`config.mk`:
```
export PLATFORM = ihp-sg13g2
export DESIGN_NAME = keypad_key_decoder_flat
export DESIGN_NICKNAME = d
export VERILOG_FILES = /design/src/rtl/keypad_key_decoder_pkg.sv /design/src/rtl/keypad_key_decoder_if.sv /design/src/rtl/keypad_key_decoder_counter.sv /design/src/rtl/keypad_key_decoder.sv /design/src/flat_wrapper.sv
export VERILOG_INCLUDE_DIRS = /design/src /design/src/rtl
export SDC_FILE = /design/constraint.sdc
export NUM_CORES = 1
export LEC_CHECK = 0
export ABC_AREA = 1
export BUFFER_PORTS_ARGS = -buffer_cell sg13g2_buf_4
export CAP_MARGIN = 20
export CELL_PAD_IN_SITES_DETAIL_PLACEMENT = 0
export CELL_PAD_IN_SITES_GLOBAL_PLACEMENT = 1
export CORE_MARGIN = 24
export CORE_UTILIZATION = 42
export CTS_CLUSTER_DIAMETER = 60
export DETAILED_ROUTE_END_ITERATION = 12
export PLACE_DENSITY = 0.77
export SETUP_SLACK_MARGIN = 0.15
export SLEW_MARGIN = 15
export SYNTH_ARGS = -nofsm -noshare
export SYNTH_HDL_FRONTEND = slang
export SYNTH_SLANG_ARGS = --single-unit
```
`constraint.sdc`:
```
create_clock -name clk -period 1.4 [get_ports clk]
set_input_delay 0 -clock clk [delete_from_list [all_inputs] [get_ports clk]]
set_output_delay 0 -clock clk [all_outputs]
set_load 0.05 [all_outputs]
```
`src/rtl/team_params_202500415_202502112.vh`:
```
// Shared keypad constants: FSM state encodings, number of physical keys and
// the highest key index a debounced code may carry and still be accepted.
`ifndef TEAM_PARAMS_202500415_202502112_VH
`define TEAM_PARAMS_202500415_202502112_VH
localparam logic [1:0]  ST_IDLE_ENC     = 2'd0;
localparam logic [1:0]  ST_DEBOUNCE_ENC = 2'd1;
localparam logic [1:0]  ST_HELD_ENC     = 2'd2;
localparam logic [1:0]  ST_RELEASE_ENC  = 2'd3;
localparam int          KEY_COUNT       = 12;
localparam logic [3:0]  MAX_KEY_IDX     = 4'd11;
`endif

```
`src/rtl/keypad_key_decoder_pkg.sv`:
```
// keypad_key_decoder_pkg
//   Types and constants shared by the keypad decoder, its interface and
//   its debounce counter. Pulls in the shared team parameter header.
//   Contents: state_t (FSM states), CNT_W (debounce counter width),
//   REP_W (auto-repeat counter width), key_to_onehot() helper.
package keypad_key_decoder_pkg;
`include "team_params_202500415_202502112.vh"

   localparam int CNT_W = 8;
   localparam int REP_W = 16;

   typedef enum logic [1:0] {
      ST_IDLE     = ST_IDLE_ENC,
      ST_DEBOUNCE = ST_DEBOUNCE_ENC,
      ST_HELD     = ST_HELD_ENC,
      ST_RELEASE  = ST_RELEASE_ENC
   } state_t;

   // Only called with indices already known to be <= MAX_KEY_IDX.
   function automatic logic [KEY_COUNT-1:0] key_to_onehot(input logic [3:0] idx);
      key_to_onehot = KEY_COUNT'(1) << idx;
   endfunction
endpackage

```
`src/rtl/keypad_key_decoder_if.sv`:
```
// keypad_key_decoder_if
//   Bundles the keypad encoder side (code/valid) and the decoded key
//   outputs of keypad_key_decoder.
//   master : keypad encoder / consumer side (drives code, valid)
//   slave  : the decoder (drives key_strobe, key_onehot, key_code,
//            key_held, err_invalid)
interface keypad_key_decoder_if;
   import keypad_key_decoder_pkg::*;

   logic [3:0]           code;
   logic                 valid;
   logic                 key_strobe;
   logic [KEY_COUNT-1:0] key_onehot;
   logic [3:0]           key_code;
   logic                 key_held;
   logic                 err_invalid;

   modport master (
      output code, valid,
      input  key_strobe, key_onehot, key_code, key_held, err_invalid
   );

   modport slave (
      input  code, valid,
      output key_strobe, key_onehot, key_code, key_held, err_invalid
   );
endinterface

```
`src/rtl/keypad_key_decoder_counter.sv`:
```
// key_debounce_counter
//   Saturating 8-bit counter shared by the DEBOUNCE and RELEASE phases.
//   Ports: clk, rst (sync, active-high)
//          i_clr  : force count to 0 (highest priority)
//          i_load : force count to 1 (first matching sample)
//          i_inc  : add one, saturating at LIMIT
//          o_last : count is LIMIT-1 or more, so one more matching
//                   sample completes the debounce window
module key_debounce_counter #(
   parameter int unsigned LIMIT = 4
) (
   input  logic clk,
   input  logic rst,
   input  logic i_clr,
   input  logic i_load,
   input  logic i_inc,
   output logic o_last
);
   import keypad_key_decoder_pkg::*;

   logic [CNT_W-1:0] r_cnt;

   always_ff @(posedge clk) begin
      if (rst) begin
         r_cnt <= '0;
      end else if (i_clr) begin
         r_cnt <= '0;
      end else if (i_load) begin
         r_cnt <= CNT_W'(1);
      end else if (i_inc && (r_cnt < CNT_W'(LIMIT))) begin
         r_cnt <= r_cnt + CNT_W'(1);
      end
   end

   assign o_last = (r_cnt >= CNT_W'(LIMIT - 1));
endmodule

```
`src/rtl/keypad_key_decoder.sv`:
```
// keypad_key_decoder
//   Debounces the code/valid stream from a keypad encoder and emits one
//   strobe (plus one-hot) per accepted key press. Codes above 11 that
//   survive debounce raise a one-cycle err_invalid instead.
//   Ports: clk, rst (sync, active-high), kp (keypad_key_decoder_if.slave)
//   Optional feature macro: KEY_REPEAT_EN -- when defined, a held key
//   re-strobes after REPEAT_DELAY cycles and then every REPEAT_PERIOD.
//   Latency: a code that is stable from edge 0 strobes after edge
//   DEBOUNCE_CYCLES-1.
module keypad_key_decoder
   import keypad_key_decoder_pkg::*;
#(
   parameter int unsigned DEBOUNCE_CYCLES = 4,
   parameter int unsigned REPEAT_DELAY    = 16,
   parameter int unsigned REPEAT_PERIOD   = 8
) (
   input logic                 clk,
   input logic                 rst,
   keypad_key_decoder_if.slave kp
);
   state_t               r_state, w_state_next;
   logic [3:0]           r_cand, w_cand_next;
   logic [3:0]           r_key_code, w_key_code_next;
   logic                 r_strobe, w_strobe_next;
   logic [KEY_COUNT-1:0] r_onehot, w_onehot_next;
   logic                 r_err, w_err_next;
   logic                 w_cnt_clr, w_cnt_load, w_cnt_inc, w_cnt_last;
`ifdef KEY_REPEAT_EN
   logic [REP_W-1:0]     r_rep, w_rep_next;
`endif

   key_debounce_counter #(.LIMIT(DEBOUNCE_CYCLES)) u_cnt (
      .clk    (clk),
      .rst    (rst),
      .i_clr  (w_cnt_clr),
      .i_load (w_cnt_load),
      .i_inc  (w_cnt_inc),
      .o_last (w_cnt_last)
   );

   always_comb begin
      w_state_next    = r_state;
      w_cand_next     = r_cand;
      w_key_code_next = r_key_code;
      w_strobe_next   = 1'b0;
      w_onehot_next   = '0;
      w_err_next      = 1'b0;
      w_cnt_clr       = 1'b0;
      w_cnt_load      = 1'b0;
      w_cnt_inc       = 1'b0;
`ifdef KEY_REPEAT_EN
      w_rep_next      = '0;
`endif
      case (r_state)
         ST_IDLE: begin
            if (kp.valid) begin
               w_cand_next  = kp.code;
               w_cnt_load   = 1'b1;
               w_state_next = ST_DEBOUNCE;
            end
         end
         ST_DEBOUNCE: begin
            if (!kp.valid) begin
               w_cnt_clr    = 1'b1;
               w_state_next = ST_IDLE;
            end else if (kp.code != r_cand) begin
               w_cand_next = kp.code;
               w_cnt_load  = 1'b1;
            end else if (w_cnt_last) begin
               // Window complete: accept a real key, reject anything else.
               w_cnt_clr = 1'b1;
               if (r_cand <= MAX_KEY_IDX) begin
                  w_key_code_next = r_cand;
                  w_strobe_next   = 1'b1;
                  w_onehot_next   = key_to_onehot(r_cand);
                  w_state_next    = ST_HELD;
               end else begin
                  w_err_next   = 1'b1;
                  w_state_next = ST_RELEASE;
               end
            end else begin
               w_cnt_inc = 1'b1;
            end
         end
         ST_HELD: begin
            if (!kp.valid) begin
               w_cnt_load   = 1'b1;
               w_state_next = ST_RELEASE;
            end else if (kp.code != r_key_code) begin
               // A different key is not a release sample; wait for valid=0.
               w_cnt_clr    = 1'b1;
               w_state_next = ST_RELEASE;
`ifdef KEY_REPEAT_EN
            end else if ((r_rep + REP_W'(1)) == REP_W'(REPEAT_DELAY)) begin
               // Rewind so the next hit is REPEAT_PERIOD cycles away.
               w_strobe_next = 1'b1;
               w_onehot_next = key_to_onehot(r_key_code);
               w_rep_next    = REP_W'(REPEAT_DELAY - REPEAT_PERIOD);
            end else begin
               w_rep_next = r_rep + REP_W'(1);
`endif
            end
         end
         ST_RELEASE: begin
            if (!kp.valid) begin
               if (w_cnt_last) begin
                  w_cnt_clr    = 1'b1;
                  w_state_next = ST_IDLE;
               end else begin
                  w_cnt_inc = 1'b1;
               end
            end else if (kp.code == r_key_code) begin
               // Contact bounce on the held key: resume holding silently.
               w_cnt_clr    = 1'b1;
               w_state_next = ST_HELD;
            end else begin
               w_cnt_clr = 1'b1;
            end
         end
         default: begin
            w_state_next = ST_IDLE;
         end
      endcase
   end

   always_ff @(posedge clk) begin
      if (rst) begin
         r_state    <= ST_IDLE;
         r_cand     <= '0;
         r_key_code <= '0;
         r_strobe   <= 1'b0;
         r_onehot   <= '0;
         r_err      <= 1'b0;
      end else begin
         r_state    <= w_state_next;
         r_cand     <= w_cand_next;
         r_key_code <= w_key_code_next;
         r_strobe   <= w_strobe_next;
         r_onehot   <= w_onehot_next;
         r_err      <= w_err_next;
      end
   end

`ifdef KEY_REPEAT_EN
   always_ff @(posedge clk) begin
      if (rst) begin
         r_rep <= '0;
      end else begin
         r_rep <= w_rep_next;
      end
   end
`endif

   assign kp.key_strobe  = r_strobe;
   assign kp.key_onehot  = r_onehot;
   assign kp.key_code    = r_key_code;
   assign kp.key_held    = (r_state == ST_HELD);
   assign kp.err_invalid = r_err;
endmodule
```
`src/flat_wrapper.sv`:
```
// flat-port wrapper written by rule: the top's interface ports become plain ports
module keypad_key_decoder_flat import keypad_key_decoder_pkg::*;
#(
   parameter int unsigned DEBOUNCE_CYCLES = 4,
   parameter int unsigned REPEAT_DELAY    = 16,
   parameter int unsigned REPEAT_PERIOD   = 8
)
  (clk, rst, kp_code, kp_valid, kp_key_strobe, kp_key_onehot, kp_key_code, kp_key_held, kp_err_invalid);
  keypad_key_decoder_if kp_i ();
  input logic clk;
  input logic rst;
  input wire logic [$bits(kp_i.code)-1:0] kp_code;
  input wire logic [$bits(kp_i.valid)-1:0] kp_valid;
  output wire logic [$bits(kp_i.key_strobe)-1:0] kp_key_strobe;
  output wire logic [$bits(kp_i.key_onehot)-1:0] kp_key_onehot;
  output wire logic [$bits(kp_i.key_code)-1:0] kp_key_code;
  output wire logic [$bits(kp_i.key_held)-1:0] kp_key_held;
  output wire logic [$bits(kp_i.err_invalid)-1:0] kp_err_invalid;
  assign kp_i.code = kp_code;
  assign kp_i.valid = kp_valid;
  assign kp_key_strobe = kp_i.key_strobe;
  assign kp_key_onehot = kp_i.key_onehot;
  assign kp_key_code = kp_i.key_code;
  assign kp_key_held = kp_i.key_held;
  assign kp_err_invalid = kp_i.err_invalid;
  keypad_key_decoder #(.DEBOUNCE_CYCLES(DEBOUNCE_CYCLES), .REPEAT_DELAY(REPEAT_DELAY), .REPEAT_PERIOD(REPEAT_PERIOD)) u_core (.clk(clk), .rst(rst), .kp(kp_i));
endmodule
```
[After elaboration in Yosys (flattened, before gate mapping)]
Cells that the tools add are included.
Storage, ports and cells
  flip-flop bits (word level): 32
  latch bits: 0
  memory bits (writable): 0
  memory bits (read-only): 0
  bits of input ports: 7
  output and inout bits: 19
  logic and storage cells: 79
  memories: 0
Operators by class
  add/sub/neg operators: 1
  $mul: 0
  div/mod/pow operators: 0
  order comparisons: 3
  eq/ne operators: 14
  shifts and indexed selects: 1
  muxes and demuxes: 36
  bitwise logic cells: 5
  reduce and logical (&&, ||, !) cells: 11
Operator list (count)
  two-way mux 1 bit: 19
  two-way mux 2 bit: 9
  two-way mux 4 bit: 3
  left shift 1 x 4 -> 12 bit (first input constant): 1
  != test 3 bit (second input constant): 3
  adder 8 x 1 -> 8 bit (second input constant): 1
  >= comparator 8 x 2 -> 1 bit (second input constant): 1
  less-than comparator 8 x 3 -> 1 bit (second input constant): 1
  != test 4 bit: 2
  one-hot mux 2 bit (4 select lines): 1
  one-hot mux 4 bit (2 select lines): 1
  != test 3 x 2 -> 1 bit (second input constant): 2
  one-hot mux 1 bit (3 select lines): 2
  AND reduction 6 bit: 1
  OR reduction 6 bit: 1
  inverter 1 bit: 5
  AND reduction 5 bit: 1
  OR reduction 5 bit: 1
  == test 2 bit (second input constant): 2
  == test 4 bit: 1
  <= comparator 4 bit (second input constant): 1
  != test 2 bit (second input constant): 2
  AND reduction 4 bit: 1
  nonzero test 2 bit: 2
  7 further kinds: 7

[Longest topological paths before layout]
Gate-level depths: netlist of the first run.
  depth after elaboration: 8
  depth in mapped cells: 11
  gate-level depth less buffers: 11

[Cells and area by module]
A second synthesis of the first run with hierarchy kept.
Second synthesis, totals
  cell total of the unflattened synthesis: 181
  area, all modules: 2892.2 µm²
Modules (own cells, without submodules)
  keypad_key_decoder: instances 1, cells an instance 143, area each 2228.1 µm², sequential area each 1175.7 µm²
  key_debounce_counter: instances 1, cells an instance 38, area each 664.1 µm², sequential area each 391.9 µm²

[Worst setup path before layout of the first run]
Ideal clock, no wire load.
  path type: flip-flop to flip-flop
  from: register u_core.r_state[1]
  to: register u_core.r_state[0]
  library setup time: 0.121 ns
  arrival: 1.137 ns
  data required time: 1.279 ns
  slack: 0.142 ns
  cell stages (with the launch flop): 10
  path buffers: 0
  period minus slack after synthesis: 1.258 ns
  cell sequence: dfrbpq_1 inv_1 nor2_1 nand2_1 nor3_1 nor2_1 nand3_1 nand2_1 nand2_1 nor2_1
Between the ends
  word-level cells in the longest chain between the ends: 3
  elaborated cells on any way between the ends: 12
  those cells by class: eq/ne: 9; mux: 1; reduce/logical: 2
Ends and longest elaborated chain
  start: declaration: line keypad_key_decoder.sv:21  | state_t r_state, w_state_next;
  start signal: assignment: line keypad_key_decoder.sv:135  | r_state <= w_state_next;
  == test 2 bit (*)
  named net kp_key_held: line flat_wrapper.sv:17  | output wire logic [$bits(kp_i.key_held)-1:0] kp_key_held;
  != test 3 x 2 -> 1 bit (no line)
  AND reduction 6 bit (no line)
Mark *: on every way through the listed nets, which the timed path passes. The rest lies on a longest branch.
A chain may end at the register's enable or synchronous reset.

[Final worst setup path of the first run]
  from: input kp_code[2]
  to: register u_core.r_onehot[1] (netlist: u_core.kp.key_onehot[1])
Between the ends
  word-level cells in the longest chain between the ends: 2
Ends and longest elaborated chain
  start: declaration: line flat_wrapper.sv:12  | input wire logic [$bits(kp_i.code)-1:0] kp_code;
  != test 4 bit: line keypad_key_decoder.sv:66  | end else if (kp.code != r_cand) begin
  OR reduction 6 bit (no line)
  end signal: assignment: line keypad_key_decoder.sv:139  | r_onehot <= w_onehot_next;
  end: declaration: line keypad_key_decoder.sv:25  | logic [KEY_COUNT-1:0] r_onehot, w_onehot_next;
Every way passes these cells.

==> results.rst, run 1 <==
.. list-table::
   :header-rows: 1

   * - Metric
     - Value
   * - Status
     - finished clean
   * - Area added between synthesis and finish
     - 27.9%
   * - Antenna fix cells
     - 0
   * - Detail Placement HPWL
     - about 3.9 mm
   * - Min Tclk post-route
     - around 1.2 ns
   * - Antenna violations before repair
     - 0
   * - Highest net fanout along the worst path
     - 5
   * - Cell Count Post-Placement
     - 230
   * - Clock buffer depth
     - 2
   * - Number of fill cells
     - between 300 and 400
   * - CP Capture Type
     - register
   * - Aggregate negative setup slack
     - 0 ns
   * - Layout net count
     - 258
   * - Arrival time at the worst endpoint
     - between 1 and 1.5 ns
   * - Total Routing Usage GR
     - 0.0420
   * - Max-capacitance violation count
     - 0
   * - Number of buffers created by CTS
     - 9
   * - Area of the mapped netlist
     - 2900 um2
   * - Core ar.
     - around 6600 um2
   * - Crit Path Category
     - in -> reg
   * - Cell area after layout
     - 3710 um2
   * - First-pass GRT wire length
     - a little under 8 mm
   * - # port buffers
     - 25
   * - Clock net sink count
     - 32
   * - Fraction of final layout cells sized beyond drive strength 1
     - 0.221
   * - Skew-Pair Late Insertion Delay
     - 0.22 ns
   * - Final Slew Violations
     - 0
   * - Portion of the clock cycle consumed by the worst path in the final layout
     - 0.840
   * - Chip Width
     - around 130 um
   * - Leading cell type in the layout, fill and taps excluded
     - sg13g2_buf_4
   * - Critical path cell sequence
     - dlygate4sd3_1, buf_4, xnor2_1, nand2_2, inv_2, nand2_2, nor2_2, nand3_1, buf_2, nor4_1
   * - Hold Violations, Final
     - 0
   * - Average vias per placed instance
     - 5.15
   * - Initial Util
     - 0.440
   * - TritonCTS clock tree
     - done
   * - Number of nets with antenna violations after routing
     - 0
   * - Largest vdd supply drop
     - roughly 6.2 mV
   * - Transition time at the pin with the least slew margin
     - 0.262 ns
   * - Leak pwr
     - 0.198 uW
   * - Via count of the first global-routing pass
     - approximately 1.4k
   * - DRT iter0 DRCs
     - 52
   * - Length of routed Metal3 wiring
     - roughly 2.3 mm
   * - Post-layout instance count excluding filler cells
     - approximately 250
   * - CTS Root Buffer Type
     - sg13g2_buf_4
   * - Relative slew slack
     - 0.895
   * - Post-detailed-route DRC marker count
     - 0
   * - IO Pins
     - 26
   * - Area of the die
     - between 15000 and 20000 um2
   * - Tap Count
     - 0
   * - Pin count of the biggest net entering global routing
     - 9
   * - Sum of routed wire segments on Metal2
     - 2.58 mm
   * - Remaining global-route overflow
     - 0
   * - Cell type with the highest aggregate area in the netlist
     - sg13g2_dfrbpq_1
   * - Synth top area share
     - 0.540
   * - Top layer in use
     - Metal4
   * - CP max stage delay
     - 0.35 ns
   * - Critical-path cell with the highest stage delay
     - sg13g2_dlygate4sd3_1
   * - Crit start category
     - input port
   * - Leading post-synthesis cells by cell area
     - sg13g2_dfrbpq_1, sg13g2_nand2_1, sg13g2_nor2_1
   * - Pins over their fanout limit
     - 0
   * - Kind of path behind the tightest hold check
     - in -> reg
   * - Final setup fails
     - 0
   * - Placed inst area
     - 3430 um2
   * - Most common flop cell mapped by yosys
     - sg13g2_dfrbpq_1
   * - Cell seen most often among critical-path stages
     - sg13g2_nand2_2
   * - Number of storage elements in the synthesis netlist
     - 32
   * - Metal4 wire len
     - approximately 3 um
   * - CTS HTree Levels
     - 3
   * - Leading cell types in the layout, fill and taps excluded
     - sg13g2_buf_4, sg13g2_tiehi, sg13g2_dfrbpq_1, sg13g2_nand2_1, sg13g2_nor2_1
   * - Cell Rows
     - 21
   * - Via count of the routed design
     - 1283
   * - Post-synthesis area per instance
     - between 15 and 20 um2
   * - Wire length reported by the detailed router
     - approximately 5 mm
   * - Achievable clock frequency
     - around 850 MHz
   * - Clock-pin slew of the registers on the worst-case setup and hold paths
     - ~0.04 ns
   * - Chip Height
     - approximately 130 um
   * - Synth Warn #
     - 1
   * - Required arrival time at the worst endpoint
     - 1.47 ns
   * - Sequential cell area in the final layout
     - ~1600 um2
   * - Largest clock skew in the final design
     - just over 0.004 ns
   * - First-pass iteration count of the detailed router
     - 4
   * - Number of distinct standard cells referenced by the synthesized netlist
     - 27
   * - Footprint of the multi-input gates
     - around 1100 um2
   * - Fraction of the yosys area taken by sequential cells
     - 0.540
   * - Overall Power
     - about 2100 uW
   * - Global placement routability congestion
     - ~0.50
   * - Routed wire length per instance
     - between 15 and 20 um
   * - Cell count after synthesis
     - approximately 170
   * - Power density over cell area
     - between 500 and 600 nW/um2
   * - Unrepaired setup endpoints after global routing
     - no
==> registers in the layout, summed over array words and instances (netlist names) <==
signal / count
u_core.r_state: 2
u_core.r_cand: 4
u_core.kp.key_strobe: 1
u_core.u_cnt.r_cnt: 8
u_core.kp.err_invalid: 1
u_core.kp.key_onehot: 12
u_core.kp.key_code: 4
==> routing by layer <==
| layer | GRT usage | up-vias |
|---|---|---|
| Metal5 | 0 | - |
| Metal2 | 0.0967 | 568 |
| Metal4 | 0 | 0 |
| Metal1 | - | 713 |
| Metal3 | 0.0737 | 2 |
==> worst paths after layout <==
kind,start,to,slack (ns),cells after the start
hold reg to reg,u_core.u_cnt.r_cnt[5]$_SDFFE_PP0P_,u_core.u_cnt.r_cnt[5]$_SDFFE_PP0P_,0.27,1
hold / removal,kp_valid,u_core.u_cnt.r_cnt[0]$_SDFFE_PP0P_,0.10,5
setup reg to reg,u_core.r_cand[3]$_SDFFE_PP0P_,u_core.kp.key_onehot[1]$_SDFF_PP0_,0.23,8
setup / recovery,kp_code[2],u_core.kp.key_onehot[1]$_SDFF_PP0_,0.22,10
==> metrics by stage <==
step                       util  hold slack, ns  setup WS [ns]
final                     0.563           0.104          0.225
after global routing      0.563          0.0997          0.131
after floorplan               -          0.0558          0.227
after global placement    0.521           0.161          0.198
after detailed placement  0.521           0.159          0.158
after CTS                 0.555          0.0917          0.176
==> critical path: cells and delay by family <==
family                 cells  cell delay (ns)
buffers and inverters      4             0.62
AND/OR/NAND/NOR            5             0.53
XOR/XNOR                   1             0.10
==> cell type report <==
cell class / instances / area share
clock buffers: 9 / 0.0352
inverters: 18 / 0.0288
multi-input cells: 118 / 0.306
flip-flops and latches: 32 / 0.423
tie cells: 32 / 0.0626
repair buffers: 40 / 0.144
==> power breakdown <==
group | internal (uW) | total (uW) | switching (uW)
combinational | 114 | 322 | 208
clock | 234 | 434 | 200
sequential | 1310 | 1340 | 36.3
==> synth_stat cells, types with 4 or more instances <==
library cell	instances
sg13g2_inv_1	15
sg13g2_nand3_1	6
sg13g2_dfrbpq_1	32
sg13g2_nand2_1	23
sg13g2_nand2_2	4
sg13g2_o21ai_1	9
sg13g2_nor4_1	9
sg13g2_nor2b_1	6
sg13g2_a21oi_1	11
sg13g2_nor3_2	4
sg13g2_nor2_1	23
sg13g2_nor3_1	4
sg13g2_xnor2_1	9
==> cell families (layout without fill, tap and decap cells) <==
logic type                after synthesis  count (layout)  synth area share
other                                   1              32           0.00250
DFF                                    32              32             0.540
and+or+nand+nor                        84              84             0.256
buffers and inverters                  23              67            0.0706
xor gates and xnor gates               12              12            0.0600
AOI/OAI and AO/OA                      22              22            0.0712
==> repair_timing <==
| action | 4_1_cts | 5_1_grt |
|---|---|---|
| hold buffers | 5 | 0 |
| setup endpoints to repair | 2 | 16 |
| pin swaps | 1 | 3 |
| endpoints found under the hold margin | 6 | 0 |
| setup buffers | 1 | 4 |
| gates resized for setup | 0 | 4 |
(Power assumes the default switching activity.)
==> run 2, diff against run 1 <==
Clock period 1.4 ns to 1.11 ns, I/O delays scaled along.
==> results.rst, run 2 (synthesized netlist as in run 1, its figures left out) <==
.. list-table::
   :header-rows: 1

   * - Metric
     - Value
   * - DRT iter0 DRCs
     - 73 (was 52)
   * - Placed inst area
     - 3550 um2 (was 3430 um2)
   * - CTS HTree Levels
     - 3 (unchanged)
   * - Footprint of the multi-input gates
     - 1330 um2 (was 1140 um2)
   * - Hold Startpoint
     - kp_code[0] (was kp_valid)
   * - Sink of the worst hold path
     - u_core.r_cand[0]$_SDFFE_PP0P_ (was u_core.u_cnt.r_cnt[0]$_SDFFE_PP0P_)
   * - Share of the core filled with cells in the final layout
     - 0.628 (was 0.563)
   * - Required arrival time at the worst endpoint
     - 1.21 ns (was 1.47 ns)
   * - First element of the critical path
     - u_core.r_cand[0]$_SDFFE_PP0P_ (was kp_code[2])
   * - Average vias per placed instance
     - 4.93 (was 5.15)
   * - Depth of the worst hold-timing path
     - 3 (was 5)
   * - Final setup fails
     - 0 (unchanged)
   * - First-pass iteration count of the detailed router
     - 4 (unchanged)
   * - Chip Width
     - 131 um (unchanged)
   * - Total Routing Usage GR
     - 0.0444 (was 0.0420)
   * - Leading cell type in the layout, fill and taps excluded
     - sg13g2_buf_4 (unchanged)
   * - Routed wire length per instance
     - 19.6 um (was 19.8 um)
   * - Clock power frac
     - 0.220 (was 0.207)
   * - Relative slew slack
     - 0.903 (was 0.895)
   * - GR Metal4 Demand/Resource
     - 0 (unchanged)
   * - Largest vdd supply drop
     - 7.54 mV (was 6.23 mV)
   * - Pins over their fanout limit
     - 0 (unchanged)
   * - Layout net count
     - 282 (was 258)
   * - Clock buffer depth
     - 2 (unchanged)
   * - Skew-Pair Late Insertion Delay
     - 0.22 ns (about the same)
   * - Max-capacitance violation count
     - 0 (unchanged)
   * - CP Capture Type
     - register (unchanged)
   * - Beginning of the worst register-to-register path
     - u_core.r_cand[0]$_SDFFE_PP0P_ (was u_core.r_cand[3]$_SDFFE_PP0P_)
   * - Crit Path Category
     - reg -> reg (was in -> reg)
   * - Flop pwr share
     - 0.599 (was 0.639)
   * - Transition time at the pin with the least slew margin
     - 0.243 ns (was 0.262 ns)
   * - Unrepaired setup endpoints after global routing
     - yes (was no)
   * - # port buffers
     - 25 (unchanged)
   * - Largest register FFs
     - 12 (unchanged)
   * - Arrival time at the worst endpoint
     - 1.20 ns (was 1.25 ns)
   * - Crit start category
     - register (was input port)
   * - Highest net fanout along the worst path
     - 7 (was 5)
   * - Pin count of the biggest net entering global routing
     - 9 (unchanged)
   * - Leading cell types in the layout, fill and taps excluded
     - sg13g2_buf_4, sg13g2_tiehi, sg13g2_buf_1, sg13g2_nand2_2, sg13g2_dfrbpq_1 (was sg13g2_buf_4, sg13g2_tiehi, sg13g2_dfrbpq_1, sg13g2_nand2_1, sg13g2_nor2_1)
   * - Via count of the routed design
     - 1370 (was 1283)
   * - Power density over cell area
     - 681 nW/um2 (was 565 nW/um2)
   * - Antenna violations before repair
     - 0 (unchanged)
   * - Achievable clock frequency
     - between 900 and 1000 MHz
   * - Core ar.
     - 6590 um2 (unchanged)
   * - Post-detailed-route DRC marker count
     - 0 (unchanged)
   * - Clock-pin slew of the registers on the worst-case setup and hold paths
     - 0.04 ns (about the same)
   * - First-pass GRT wire length
     - 8.42 mm (was 7.87 mm)
   * - Number of fill cells
     - 347 (was 374)
   * - Sw frac
     - 0.224 (was 0.212)
   * - Tap Count
     - 0 (unchanged)
   * - Global placement routability congestion
     - 0.499 (was 0.498)
   * - Portion of the clock cycle consumed by the worst path in the final layout
     - 0.991
   * - R2R Setup Slk
     - 0.01 ns (was 0.23 ns)
   * - Area added between synthesis and finish
     - 42.6% (was 27.9%)
   * - Sequential cell area in the final layout
     - 1590 um2 (was 1570 um2)
   * - GR Util Metal2
     - 0.108 (was 0.0967)
   * - Via count of the first global-routing pass
     - 1380 (was 1402)
   * - Number of nets with antenna violations after routing
     - 0 (unchanged)
   * - Largest clock skew in the final design
     - 0.00528 ns (was 0.00407 ns)
   * - Wire length reported by the detailed router
     - 5.45 mm (was 4.92 mm)
   * - Area of the die
     - 17200 um2 (unchanged)
   * - Metal3 demand-to-capacity share in global routing
     - 0.0734 (was 0.0737)
   * - Final Slew Violations
     - 0 (unchanged)
   * - Busiest grt layer
     - Metal2 (unchanged)
   * - Switching power of the nets
     - 632 uW (was 445 uW)
   * - Chip Height
     - 131 um (unchanged)
   * - Min Tclk post-route
     - 1.10 ns
   * - Fraction of final layout cells sized beyond drive strength 1
     - 0.396 (was 0.221)
   * - Leak pwr
     - 0.178 uW (was 0.198 uW)
   * - Clock net sink count
     - 32 (unchanged)
   * - Hold Violations, Final
     - 0 (unchanged)
   * - Initial Util
     - 0.440 (unchanged)
   * - Status
     - finished clean (unchanged)
   * - Remaining global-route overflow
     - 0 (unchanged)
   * - Number of cells traversed by the worst register-to-register path
     - 9 (was 8)
   * - TritonCTS clock tree
     - done (unchanged)
   * - Detail Placement HPWL
     - 4.12 mm (was 3.86 mm)
   * - Final setup margin
     - 0.00973 ns (was 0.225 ns)
   * - Number of buffers created by CTS
     - 9 (unchanged)
   * - Pre-CTS WS
     - -0.0588 ns (was 0.158 ns)
   * - Cell Rows
     - 21 (unchanged)
   * - Antenna fix cells
     - 0 (unchanged)
   * - CTS Root Buffer Type
     - sg13g2_buf_4 (unchanged)
   * - IO Pins
     - 26 (unchanged)
   * - Kind of path behind the tightest hold check
     - in -> reg (unchanged)
   * - Cell area after layout
     - 4140 um2 (was 3710 um2)
   * - Endpoint of the worst register-to-register path
     - u_core.u_cnt.r_cnt[1]$_SDFFE_PP0P_ (was u_core.kp.key_onehot[1]$_SDFF_PP0_)
   * - Share of power burned in combinational logic
     - 0.181 (was 0.154)
   * - Total internal power
     - 2190 uW (was 1650 uW)
## run 2: cell count changes in the layout (fill, tap and decap cells not counted), sizes merged
cell         previous run  this run
dlygate4sd3             5         4
buf                    44        74
## run 2: metrics by stage
stage	hold slack [ns]	power, uW	setup TNS [ns]	instances
detailed placement	0.154	2110	-0.477	242
global placement	0.157	2100	0	242
CTS	0.00144	2770	0	266
floorplan	0.0557	2030	-0.107	205
finish	0.00371	2820	0	278
global route	0.00892	2950	-1.09	278
## run 2: how the worst max path moves through the flow
stage | to | depth (start not counted)
floorplan | u_core.kp.key_onehot[4]$_SDFF_PP0_ | 9
global placement | u_core.kp.key_onehot[9]$_SDFF_PP0_ | 7
CTS | u_core.kp.key_onehot[5]$_SDFF_PP0_ | 8
global route | u_core.u_cnt.r_cnt[1]$_SDFFE_PP0P_ | 9
finish | u_core.u_cnt.r_cnt[1]$_SDFFE_PP0P_ | 9
detailed placement | u_core.u_cnt.r_cnt[6]$_SDFFE_PP0P_ | 7
## run 2: timing repair
item,4_1_cts,5_1_grt
gates resized for setup,28,21
setup endpoints to repair,32,32
hold buffers,3,1
setup buffers,7,11
pin swaps,15,14
hold endpoints to repair,5,1
## run 2: cell type report
cell class / instances / share of cell area
Sequential cell: 32 / 0.385
Multi-Input combinational cell: 118 / 0.321
Timing Repair Buffer: 64 / 0.171
Tie cell: 32 / 0.0561
Clock buffer: 14 / 0.0403
Inverter: 18 / 0.0259
## run 2: power by group through the flow
stage,registers (uW),logic (uW),clock network [uW]
after floorplan,1700,331,0
after global placement,1690,407,0
after detailed placement,1700,413,0
after CTS,1680,450,636
after global routing,1690,567,693
final,1690,510,620
## run 2: worst max-delay path, cell delays in order, from the launching register on
cell and delay (ns):
sg13g2_dfrbpq_2 0.19, sg13g2_xnor2_1 0.10, sg13g2_nand2_2 0.08, sg13g2_buf_1 0.09, sg13g2_nor2_2 0.08, sg13g2_nand2_2 0.06, sg13g2_a22oi_1 0.12, sg13g2_nand3_1 0.10
sg13g2_buf_4 0.11, sg13g2_nor2_1 0.06
## run 2: routing by layer
layer / wire length, um / vias up
Metal2: 2950 / 588
Metal5: 0 / -
Metal1: - / 765
Metal3: 2450 / 17
Metal4: 52 / 0
==> run 3, diff against run 2 <==
Settings changed: PLACE_DENSITY 0.77 to not set, PLACE_DENSITY_LB_ADDON set to 0.2.
==> results.rst, run 3 (synthesized netlist as in run 1, its figures left out) <==
.. list-table::
   :header-rows: 1

   * - Metric
     - Value
   * - Status
     - finished clean (unchanged)
   * - Core ar.
     - 6590 um2 (unchanged)
   * - Clock-pin slew of the registers on the worst-case setup and hold paths
     - 0.04 ns (about the same)
   * - First element of the critical path
     - u_core.r_cand[2]$_SDFFE_PP0P_ (was u_core.r_cand[0]$_SDFFE_PP0P_)
   * - Largest register FFs
     - 12 (unchanged)
   * - Portion of the clock cycle consumed by the worst path in the final layout
     - 0.988 (was 0.991)
   * - Average vias per placed instance
     - 5.06 (was 4.93)
   * - Number of fill cells
     - 358 (was 347)
   * - R2R Setup Slk
     - 0.01 ns (about the same)
   * - Antenna violations before repair
     - 0 (unchanged)
   * - First-pass GRT wire length
     - 8.96 mm (was 8.42 mm)
   * - Number of nets with antenna violations after routing
     - 0 (unchanged)
   * - Cell Count Post-Placement
     - 241 (was 242)
   * - Skew-Pair Late Insertion Delay
     - 0.22 ns (about the same)
   * - Wire length reported by the detailed router
     - 5.67 mm (was 5.45 mm)
   * - Antenna fix cells
     - 0 (unchanged)
   * - Via count of the routed design
     - 1411 (was 1370)
   * - Detail Placement HPWL
     - 4.19 mm (was 4.12 mm)
   * - Post-detailed-route DRC marker count
     - 0 (unchanged)
   * - Chip Width
     - 131 um (unchanged)
   * - Via count of the first global-routing pass
     - 1490 (was 1380)
   * - Final setup margin
     - 0.0135 ns (was 0.00973 ns)
   * - DRT iter0 DRCs
     - 57 (was 73)
   * - Beginning of the worst register-to-register path
     - u_core.r_cand[2]$_SDFFE_PP0P_ (was u_core.r_cand[0]$_SDFFE_PP0P_)
   * - Largest vdd supply drop
     - 4.91 mV (was 7.54 mV)
   * - Final setup fails
     - 0 (unchanged)
   * - Remaining global-route overflow
     - 0 (unchanged)
   * - Power density over cell area
     - 695 nW/um2 (was 681 nW/um2)
   * - First-pass iteration count of the detailed router
     - 4 (unchanged)
   * - # port buffers
     - 25 (unchanged)
   * - CTS Root Buffer Type
     - sg13g2_buf_4 (unchanged)
   * - Metal4 wire len
     - 99 um (was 52 um)
   * - Length of routed Metal3 wiring
     - 2.44 mm (was 2.45 mm)
   * - Hold Violations, Final
     - 0 (unchanged)
   * - Area of the die
     - 17200 um2 (unchanged)
   * - CTS HTree Levels
     - 3 (unchanged)
   * - Sum of routed wire segments on Metal2
     - 3.10 mm (was 2.95 mm)
   * - Layout net count
     - 281 (was 282)
   * - Unrepaired setup endpoints after global routing
     - yes (unchanged)
   * - TritonCTS clock tree
     - done (unchanged)
   * - Transition time at the pin with the least slew margin
     - 0.219 ns (was 0.243 ns)
   * - Leading cell types in the layout, fill and taps excluded
     - sg13g2_buf_4, sg13g2_buf_1, sg13g2_tiehi, sg13g2_nor2_2, sg13g2_dfrbpq_2 (was sg13g2_buf_4, sg13g2_tiehi, sg13g2_buf_1, sg13g2_nand2_2, sg13g2_dfrbpq_1)
   * - Global placement routability congestion
     - 0.507 (was 0.499)
   * - Leading cell type in the layout, fill and taps excluded
     - sg13g2_buf_4 (unchanged)
   * - Number of buffers created by CTS
     - 9 (unchanged)
   * - Fraction of final layout cells sized beyond drive strength 1
     - 0.398 (was 0.396)
   * - Final Slew Violations
     - 0 (unchanged)
   * - Total Routing Usage GR
     - 0.0467 (was 0.0444)
   * - Overall Power
     - 2860 uW (was 2820 uW)
   * - Critical path cell sequence
     - xnor2_1, nand2_2, inv_2, nand2_2, buf_1, buf_2, o21ai_1, xnor2_1, a21oi_1 (was xnor2_1, nand2_2, buf_1, nor2_2, nand2_2, a22oi_1, nand3_1, buf_4, nor2_1)
   * - Area added between synthesis and finish
     - 41.8% (was 42.6%)
   * - Arrival time at the worst endpoint
     - 1.19 ns (was 1.20 ns)
   * - CP max stage delay
     - 0.20 ns (was 0.19 ns)
   * - Leak pwr
     - 0.177 uW (was 0.178 uW)
   * - Worst hold slack
     - 0.0164 ns (was 0.00371 ns)
   * - Clock net sink count
     - 32 (unchanged)
   * - Pin count of the biggest net entering global routing
     - 9 (unchanged)
   * - Min Tclk post-route
     - 1.10 ns (about the same)
   * - CP Capture Type
     - register (unchanged)
   * - Critical-path cell with the highest stage delay
     - sg13g2_dfrbpq_2 (unchanged)
   * - Top layer in use
     - Metal5 (was Metal4)
   * - Achievable clock frequency
     - 912 MHz (was 909 MHz)
   * - Post-layout instance count excluding filler cells
     - 279 (was 278)
   * - Chip Height
     - 131 um (unchanged)
   * - Endpoint of the worst register-to-register path
     - u_core.u_cnt.r_cnt[0]$_SDFFE_PP0P_ (was u_core.u_cnt.r_cnt[1]$_SDFFE_PP0P_)
   * - Number of cells traversed by the worst register-to-register path
     - 9 (unchanged)
   * - Pins over their fanout limit
     - 0 (unchanged)
   * - Worst setup path endpoint
     - u_core.u_cnt.r_cnt[0]$_SDFFE_PP0P_ (was u_core.u_cnt.r_cnt[1]$_SDFFE_PP0P_)
   * - Max-capacitance violation count
     - 0 (unchanged)
   * - Required arrival time at the worst endpoint
     - 1.21 ns (about the same)
   * - IO Pins
     - 26 (unchanged)
   * - Crit Path Category
     - reg -> reg (unchanged)
   * - Cell Rows
     - 21 (unchanged)
   * - Largest clock skew in the final design
     - 0.00767 ns (was 0.00528 ns)
   * - Initial Util
     - 0.440 (unchanged)
   * - Crit start category
     - register (unchanged)
   * - Routed wire length per instance
     - 20.3 um (was 19.6 um)
   * - Clock buffer depth
     - 2 (unchanged)
   * - Pre-CTS WS
     - -0.0728 ns (was -0.0588 ns)
   * - Relative slew slack
     - 0.913 (was 0.903)
   * - Highest net fanout along the worst path
     - 2 (was 7)
   * - Tap Count
     - 0 (unchanged)
   * - Kind of path behind the tightest hold check
     - in -> reg (unchanged)
-- run 3: metal layers --
metal | track usage | up-vias
Metal1 | - | 768
Metal2 | 0.113 | 620
Metal3 | 0.0777 | 21
Metal4 | 0 | 2
Metal5 | 0 | -
-- run 3: through the flow --
stage | area, um2 | utilization | setup TNS, ns
4_1_cts | 3920 | 0.595 | -0.00173
6_report | 4120 | 0.624 | 0
5_1_grt | 4120 | 0.624 | -0.984
2_1_floorplan | 3160 | - | -0.107
3_5_place_dp | 3540 | 0.538 | -0.425
3_3_place_gp | 3540 | 0.538 | 0
-- run 3: where the power goes --
part	internal [uW]	switching, uW	total, uW
sequential	1650	27.9	1680
clock	367	287	655
combinational	190	336	526
-- run 3: worst max-delay path, delay by kind of cell (launching register included) --
kind | cells | cell delay (ns)
buffers and inverters | 3 | 0.19
AO/OA/AOI/OAI | 2 | 0.23
AND/OR/NAND/NOR | 2 | 0.13
flip-flops | 1 | 0.20
XOR/XNOR | 2 | 0.23
-- run 3: cell type report --
class | count | area [um2] | area share
Clock buffer | 16 | 181 | 0.0441
Sequential cell | 32 | 1600 | 0.388
Inverter | 18 | 107 | 0.0260
Timing Repair Buffer | 63 | 697 | 0.169
Tie cell | 32 | 232 | 0.0564
Multi-Input combinational cell | 118 | 1300 | 0.316
-- run 3: worst min-delay path by stage --
| stage | startpoint | to | depth (start not counted) |
|---|---|---|---|
| after detailed placement | rst | u_core.kp.key_strobe$_SDFF_PP0_ | 2 |
| after floorplan | rst | u_core.kp.key_code[2]$_SDFFE_PP0P_ | 1 |
| after global placement | rst | u_core.kp.key_strobe$_SDFF_PP0_ | 2 |
| after global routing | kp_code[1] | u_core.r_cand[1]$_SDFFE_PP0P_ | 3 |
| final | kp_code[1] | u_core.r_cand[1]$_SDFFE_PP0P_ | 3 |
| after CTS | kp_code[0] | u_core.r_cand[0]$_SDFFE_PP0P_ | 3 |
-- run 3: what timing repair did --
item / CTS / global route
setup buffers: 9 / 9
setup endpoints to repair: 32 / 32
hold buffers: 2 / 2
gates resized for setup: 24 / 27
cloned: 0 / 0
pin swaps: 18 / 32
endpoints found under the hold margin: 4 / 2
